**src/rtl/led_anim_sequencer.sv**
```systemverilog
// rtl/led_anim_sequencer.sv - frame sequencer from pattern ROM onto an active-low PWM-dimmed LED bar
module led_anim_sequencer #(
    parameter int ADDR_W   = 3,
    parameter int TICK_DIV = 16384,
    parameter int HOLD_W   = 8,
    parameter int PWM_W    = 4
) (
    input  logic              CLK,
    input  logic              RST_N,
    input  logic              START,
    input  logic              STOP,
    input  logic              LOOP,
    input  logic [ADDR_W-1:0] FIRST,
    input  logic [ADDR_W-1:0] LAST,
    input  logic [HOLD_W-1:0] HOLD,
    input  logic [PWM_W-1:0]  BRIGHT,
    output logic [ADDR_W-1:0] ROM_ADDR,
    input  logic [7:0]        ROM_DATA,
    output logic [7:0]        LED_BAR,
    output logic              BUSY,
    output logic              FRAME_STB,
    output logic              DONE
);

    localparam int PRE_W = (TICK_DIV > 1) ? $clog2(TICK_DIV) : 1;
    localparam logic [PRE_W-1:0] PRE_MAX = PRE_W'(TICK_DIV - 1);

    typedef enum logic [1:0] {
        ST_IDLE  = 2'd0,
        ST_FETCH = 2'd1,
        ST_SHOW  = 2'd2
    } state_t;

    state_t            state_q, state_d;
    logic [ADDR_W-1:0] addr_q, addr_d;
    logic [ADDR_W-1:0] first_q, first_d;
    logic [ADDR_W-1:0] last_q, last_d;
    logic [HOLD_W-1:0] hold_q, hold_d;
    logic [HOLD_W-1:0] hold_cnt_q, hold_cnt_d;
    logic [PRE_W-1:0]  presc_q, presc_d;
    logic [7:0]        frame_q, frame_d;
    logic              stb_q, stb_d;
    logic              done_q, done_d;
    logic [PWM_W-1:0]  pwm_q;
    logic [7:0]        led_q;

    logic tick;
    logic busy;
    logic lit;

    assign tick = (presc_q == PRE_MAX);
    assign busy = (state_q != ST_IDLE);
    // BRIGHT all-ones forces full duty; otherwise lit for the first BRIGHT counts of each PWM period.
    assign lit  = (pwm_q < BRIGHT) | (&BRIGHT);

    // Next-state logic: start acceptance, frame fetch, hold timing and sequence walk.
    always_comb begin
        state_d    = state_q;
        addr_d     = addr_q;
        first_d    = first_q;
        last_d     = last_q;
        hold_d     = hold_q;
        hold_cnt_d = hold_cnt_q;
        presc_d    = presc_q;
        frame_d    = frame_q;
        stb_d      = 1'b0;
        done_d     = 1'b0;

        unique case (state_q)
            ST_IDLE: begin
                if (START && !STOP) begin
                    first_d = FIRST;
                    last_d  = LAST;
                    hold_d  = HOLD;
                    addr_d  = FIRST;
                    state_d = ST_FETCH;
                end
            end
            ST_FETCH: begin
                if (STOP) begin
                    state_d = ST_IDLE;
                end else begin
                    frame_d    = ROM_DATA;
                    stb_d      = 1'b1;
                    hold_cnt_d = (hold_q == '0) ? HOLD_W'(1) : hold_q;
                    presc_d    = '0;
                    state_d    = ST_SHOW;
                end
            end
            ST_SHOW: begin
                if (STOP) begin
                    state_d = ST_IDLE;
                end else if (tick) begin
                    presc_d = '0;
                    if (hold_cnt_q == HOLD_W'(1)) begin
                        if (addr_q != last_q) begin
                            addr_d  = addr_q + ADDR_W'(1);
                            state_d = ST_FETCH;
                        end else if (LOOP) begin
                            addr_d  = first_q;
                            state_d = ST_FETCH;
                        end else begin
                            done_d  = 1'b1;
                            state_d = ST_IDLE;
                        end
                    end else begin
                        hold_cnt_d = hold_cnt_q - HOLD_W'(1);
                    end
                end else begin
                    presc_d = presc_q + PRE_W'(1);
                end
            end
            default: begin
                state_d = ST_IDLE;
            end
        endcase
    end

    // Sequencer state register.
    always_ff @(posedge CLK) begin
        if (!RST_N) begin
            state_q    <= ST_IDLE;
            addr_q     <= '0;
            first_q    <= '0;
            last_q     <= '0;
            hold_q     <= '0;
            hold_cnt_q <= '0;
            presc_q    <= '0;
            frame_q    <= '0;
            stb_q      <= 1'b0;
            done_q     <= 1'b0;
        end else begin
            state_q    <= state_d;
            addr_q     <= addr_d;
            first_q    <= first_d;
            last_q     <= last_d;
            hold_q     <= hold_d;
            hold_cnt_q <= hold_cnt_d;
            presc_q    <= presc_d;
            frame_q    <= frame_d;
            stb_q      <= stb_d;
            done_q     <= done_d;
        end
    end

    // Free-running PWM counter and registered active-low bar drive.
    always_ff @(posedge CLK) begin
        if (!RST_N) begin
            pwm_q <= '0;
            led_q <= 8'hFF;
        end else begin
            pwm_q <= pwm_q + PWM_W'(1);
            led_q <= busy ? ~(frame_q & {8{lit}}) : 8'hFF;
        end
    end

    assign ROM_ADDR  = addr_q;
    assign LED_BAR   = led_q;
    assign BUSY      = busy;
    assign FRAME_STB = stb_q;
    assign DONE      = done_q;

endmodule
```
**config.mk**
```make
export PLATFORM = asap7
export DESIGN_NAME = led_anim_sequencer
export DESIGN_NICKNAME = d
export VERILOG_FILES = /design/src/rtl/led_anim_sequencer.sv
export SDC_FILE = /design/constraint.sdc
export NUM_CORES = 1
export LEC_CHECK = 0
export BUFFER_PORTS_ARGS = -buffer_cell BUFx4_ASAP7_75t_R
export CAP_MARGIN = 20
export CORE_ASPECT_RATIO = 0.5
export CORE_UTILIZATION = 45
export CORNER = BC
export DETAILED_ROUTE_END_ITERATION = 12
export GPL_TIMING_DRIVEN = 0
export PLACE_DENSITY = 0.7
export SLEW_MARGIN = 20
export SYNTH_ARGS = -nofsm -noshare
export SYNTH_HDL_FRONTEND = slang
export SYNTH_SLANG_ARGS = --single-unit
export TNS_END_PERCENT = 5
```
**constraint.sdc**
```tcl
# times in ps, capacitances in fF
create_clock -name CLK -period 630 [get_ports CLK]
set_clock_uncertainty 5 [all_clocks]
set_input_delay 31.5 -clock CLK [delete_from_list [all_inputs] [get_ports CLK]]
set_output_delay 31.5 -clock CLK [all_outputs]
set_load 5 [all_outputs]
```
==> out/qor.yml, run 1 <==
synth_xor_area_share_pct: 5.540
grt_pass1_vias: 3183
async_flop_share_pct: 0
synth_top_area_share_pct: 39.66
dr.pass1.iters: 2
crit_slowest_cell: "DFFHQNx1"
cts.repair.resized: 0
clockBufferDepth: 2
leakagePower_nw: 37.36
drv_cap: 0
powerDensity_nw_per_um2: 6597
cts_max_level: 3
avgSynthCellArea_um2: 0.1301
dr_wl_m3_um: 412
clock_sinks: 63
via_count: 3324
post_dp_cell_area_um2: 52.23
m4_length_um: 62
synth_ff_type: "DFFHQNx1"
setup_violations: 0
fin_crit_ps: 230.2
hold_slack_ps: 3.560
hold_buffers: 0
worst_pin_slew_ps: 62.13
ys_types: 35
grt_pass1_wl_um: 1443
top_layer: "M5"
synth_area_leaders: "DFFHQNx1 40%, OA211x2 10%, NAND2x1 5.9%, AO21x1 3.6%, INVx1 3.5%"
detail-route-antenna-nets: 0
dp.cells: 451
synth_comb_area_leader: "simple AND/OR/NAND/NOR gates"
core_area_um2: 100.5
via_per_inst: 7.118
grt_max_degree: 12
startpoint_type: "register"
ioPinCount: 45
end_kind: "register"
gp_congestion: 0.5723
rr_worst_depth: 6
row_count: 26
critPathCapture: "hold_cnt_q[3]$_SDFFE_PN0P_"
stdcell_area_um2: 54.25
synthAdderAreaFrac_pct: 0
grt.overflow.total: 0
ir_worst_vdd_mv: 1.833
die_h_um: 9.174
fin_crit_sh_pct: 36.54
setup-tns-final_ps: 0
stdcell_count: 467
die_w_um: 16.35
final_nets: 441
drive_gt1_share_pct: 44.82
wirelength_um: 889
synth_area_um2: 46.32
syn-num-nets: 387
yosys-top-cells-count: "63 x DFFHQNx1, 40 x OA211x2, 37 x INVx1"
drt-m2-wl_um: 371
drt-initial-drc-count: 69
fillers: 524
cp.required_ps: 663
synth_compound_area_share_pct: 22.60
finalHoldViolations: 0
max_slew_margin_pct: 80.58
clockRootBuffer: "BUFx4"
numCtsBuffers: 9
yosysMostFrequentCell: "DFFHQNx1"
finish.utilization_pct: 54.01
cp_slowest_stage_delay_ps: 52
cts_tree: "built"
start_util_pct: 46.11
ys_seq_area_share_pct: 39.66
dieArea_um2: 150.0
worstPathCellList: "OR4x1 -> OR5x1 -> AO21x1 -> BUFx6f -> NOR2x1 -> OA211x2"
min-delay-start: "ROM_DATA[7]"
rr_startpoint: "presc_q[0]$_SDFFE_PN0P_"
arrival_ps: 263
yosys.area_share.simple_pct: 24.96
rrSetupSlack_ps: 400
reg2reg_to: "hold_cnt_q[3]$_SDFFE_PN0P_"
path_class: "reg -> reg"
cts_setup_buffers: 0
ys_ff_latch: 63
path_max_fanout: 10
drc: 0
insertion_delay_ps: 47
critPathLaunch: "presc_q[0]$_SDFFE_PN0P_"
numPortBuffers: 43
fmax_ghz: 4.345
postSynthCellCount: 356
clk_pin_slew_ps: 18
synth_top_cell_by_area: "DFFHQNx1"
grt_setup_unrepaired: "no"
status: "completed"
drv_slew: 0
wl_per_cell_um: 1.904
syn2layout_area_growth_pct: 17.12
hp-class: "in -> reg"
track_usage_pct: 7.433
antenna_cells: 0
ys_warn_count: 1
detailed_place_hpwl_um: 665.7
## per-layer routing
metal  GRT usage (%)  vias to the layer above
M1                 -                     1331
M2             16.96                     1795
M3             13.74                      156
M4             2.595                       42
M5             2.994                        0
M6                 0                        0
M7                 0                        -
## sequential cells by signal, summed over array words and instances, names as in the netlist, 2 cells and up
| register | count |
|---|---|
| ROM_ADDR | 3 |
| last_q | 3 |
| frame_q | 8 |
| state_q | 2 |
| LED_BAR | 8 |
| presc_q | 14 |
| pwm_q | 4 |
| hold_cnt_q | 8 |
| hold_q | 8 |
| first_q | 3 |
## critical path, delay by kind of cell, from the launching register on
family,cells,cell delay [ps]
buf+inv,1,16
flops,1,52
compound gates,2,46
simple gates,3,100
## layout by cell type (no fill, tap or decap), types with 4 or more instances in the layout
master    synthesis  layout
AND2x2           12      12
AND3x1           13      13
AND4x1            4       4
AO21x1           19      19
BUFx2            17      18
BUFx4             0      52
DFFHQNx1         63      63
INVx1            37      37
NAND2x1          31      31
NOR2x1           16      16
OA211x2          40      40
OA21x2           15      15
OAI21x1          10      10
OR2x2            14      14
OR3x1            14      14
OR4x1             6       6
XNOR2x2          10      10
XOR2x2            6       6
## power breakdown
part / leakage, nW / internal (W) / switching, W
Clock: 1.68 / 0.0000744 / 0.0000596
Combinational: 25.7 / 0.0000349 / 0.0000255
Sequential: 9.99 / 0.000158 / 0.00000574
## worst min-delay path by stage
stage / end / slack (ps) / depth (start not counted)
finish: frame_q[7]$_SDFFE_PN0P_ / 4 / 2
global route: frame_q[7]$_SDFFE_PN0P_ / 0.1 / 2
CTS: frame_q[7]$_SDFFE_PN0P_ / 3 / 2
detailed placement: LED_BAR[3]$_SDFF_PN1_ / 38 / 1
global placement: LED_BAR[1]$_SDFF_PN1_ / 38 / 1
floorplan: ROM_ADDR[1]$_SDFFE_PN0P_ / 34 / 2
## final cells by class
| class | instances | area [um2] | area share (%) |
|---|---|---|---|
| clock buffers | 13 | 1.779 | 3.279 |
| repair buffers | 43 | 4.389 | 8.089 |
| flip-flops and latches | 63 | 18.37 | 33.86 |
| plain buffers | 21 | 1.677 | 3.091 |
| well taps | 52 | 1.516 | 2.795 |
| multi-input cells | 234 | 24.60 | 45.34 |
| clock inverters | 3 | 0.2479 | 0.4569 |
| inverters | 38 | 1.677 | 3.091 |
## kinds of logic after synthesis
kind of cell	after synthesis
compound gates	94
xor+xnor	16
flops	63
simple gates	124
buf+inv	59
## stage by stage
stage                power, W  setup slack, ps
finish              0.0003579            399.8
CTS                 0.0003589            401.0
global placement    0.0002283            402.8
detailed placement  0.0002291            397.8
global route        0.0003661            392.1
floorplan           0.0002161            414.6
No activity file was read; power rests on OpenSTA's default activity.
==> run 2, diff against run 1 <==
--- a/config.mk
+++ b/config.mk
@@ -12,7 +12,7 @@
 export CORNER = BC
 export DETAILED_ROUTE_END_ITERATION = 12
 export GPL_TIMING_DRIVEN = 0
-export PLACE_DENSITY = 0.7
+export PLACE_DENSITY = 0.73
 export SLEW_MARGIN = 20
 export SYNTH_ARGS = -nofsm -noshare
 export SYNTH_HDL_FRONTEND = slang
==> constraint.sdc (replaced) <==
# times in ps, capacitances in fF
create_clock -name CLK -period 190 [get_ports CLK]
set_clock_uncertainty 5 [all_clocks]
set_input_delay 9.5 -clock CLK [delete_from_list [all_inputs] [get_ports CLK]]
set_output_delay 9.5 -clock CLK [all_outputs]
set_load 5 [all_outputs]
==> out/qor.yml, run 2 (synthesis results as in run 1) <==
stdcell_count: 524
via_count: 3531
path_max_fanout: 10
worst_pin_slew_ps: 70.09
crit_slowest_cell: "DFFHQNx2"
die_w_um: 16.35
track_usage_pct: 7.724
detailed_place_hpwl_um: 633.6
path_class: "reg -> reg"
fin_crit_sh_pct: 111.6
setup_ws_ps: -21.97
clk_pin_slew_ps: 19
grt_pass1_vias: 3297
critPathLaunch: "presc_q[0]$_SDFFE_PN0P_"
violations: "setup timing"
crit_family: "simple AND/OR/NAND/NOR gates"
fin_crit_ps: 212.0
syn2layout_area_growth_pct: 28.33
hp-class: "in -> reg"
worst-path-buf-inv: 1
dr_wl_m3_um: 437
largest_register_ffs: 14
dr.pass1.iters: 4
max_slew_margin_pct: 78.10
stdcell_area_um2: 59.44
setup_violations: 13
clock_sinks: 63
row_count: 26
detail-route-antenna-nets: 0
clockRootBuffer: "BUFx4"
end_kind: "register"
powerDensity_nw_per_um2: 22420
worstPathCellList: "OR4x1 -> OR5x1 -> AO21x1 -> BUFx6f -> OR3x1 -> OA211x2"
drv_slew: 0
power_w: 0.001332
insertion_delay_ps: 47
die_h_um: 9.174
drive_gt1_share_pct: 52.54
m4_length_um: 71
numCtsBuffers: 9
antenna_cells: 0
arrival_ps: 253
status: "complete, but fails checks"
rrSetupSlack_ps: -22
finish.utilization_pct: 59.17
grt.overflow.total: 0
grt_setup_unrepaired: "yes"
finalHoldViolations: 0
min-delay-start: "FIRST[0]"
post_dp_cell_area_um2: 52.25
via_per_inst: 6.739
drc: 0
drt-m2-wl_um: 369
core_area_um2: 100.5
startpoint_type: "register"
hold_path_depth: 4
cts_max_level: 3
rr_worst_depth: 6
wirelength_um: 918
grt_max_degree: 14
dp.cells: 451
worstHoldEndpoint: "ROM_ADDR[0]$_SDFFE_PN0P_"
top_layer: "M5"
drt-initial-drc-count: 147
rr_startpoint: "presc_q[0]$_SDFFE_PN0P_"
hold_slack_ps: 2.756
fillers: 507
regMostFlops: "presc_q"
clockBufferDepth: 2
cp_slowest_stage_delay_ps: 46
grt_pass1_wl_um: 1488
ioPinCount: 45
final_nets: 498
cts_tree: "built"
ir_worst_vdd_mv: 6.369
wl_per_cell_um: 1.752
reg2reg_to: "hold_cnt_q[3]$_SDFFE_PN0P_"
final_cell_mix: "60 x DFFHQNx1, 60 x BUFx2, 52 x BUFx4"
leakagePower_nw: 42.11
dieArea_um2: 150.0
fmax_ghz: 4.718
numPortBuffers: 43
start_util_pct: 46.11
drv_cap: 0
gp_congestion: 0.5530
cp.required_ps: 231
[run 2: cell count changes in the layout (fill, tap and decap cells not counted), sizes merged]
cell  delta
BUF     +56
INV      +1
[run 2: worst max path at each step]
stage                                 end  cells past startpoint
2_1_floorplan  hold_cnt_q[1]$_SDFFE_PN0P_                      6
3_3_place_gp   hold_cnt_q[4]$_SDFFE_PN0P_                      6
3_5_place_dp   hold_cnt_q[3]$_SDFFE_PN0P_                      6
4_1_cts        hold_cnt_q[4]$_SDFFE_PN0P_                      6
5_1_grt        hold_cnt_q[3]$_SDFFE_PN0P_                      6
6_report       hold_cnt_q[3]$_SDFFE_PN0P_                      6
[run 2: tightest hold or removal path, stage by stage]
cell and delay [ps]:
BUFx2 11, BUFx4 17, OA21x2 17, AO31x2 14
[run 2: per-layer routing]
metal	up-vias	GRT usage [%]
M5	0	2.856
M7	-	0
M3	162	14.70
M1	1445	-
M4	43	2.701
M2	1881	17.37
M6	0	0
[run 2: what timing repair did]
item,4_1_cts,5_1_grt
setup buffers,7,2
endpoints found under the setup margin,25,21
gates cloned,0,0
pin swaps,6,8
hold buffers,48,0
hold endpoints to repair,28,0
resized for setup,10,1
[run 2: through the flow]
stage | setup WS (ps) | setup TNS [ps]
after floorplan | -24.48 | -275.7
after global placement | -36.35 | -454.9
after detailed placement | -38.28 | -475.3
after CTS | -23.94 | -184.5
after global routing | -26.63 | -245.8
final | -21.97 | -184.5
[run 2: power by group]
group	internal (W)	switching (W)	leakage [nW]
registers	0.000522	0.0000189	10.1
clock network	0.000341	0.000226	2.41
logic	0.000134	0.0000907	29.6
[run 2: layout make-up]
class	count	area, um2	share of cell area [%]
inverters	38	1.691	2.845
multi-input cells	234	24.67	41.50
plain buffers	21	1.808	3.041
repair buffers	100	8.675	14.59
clock inverters	4	0.4374	0.7358
flip-flops and latches	63	18.41	30.98
well taps	52	1.516	2.551
clock buffers	12	2.231	3.753
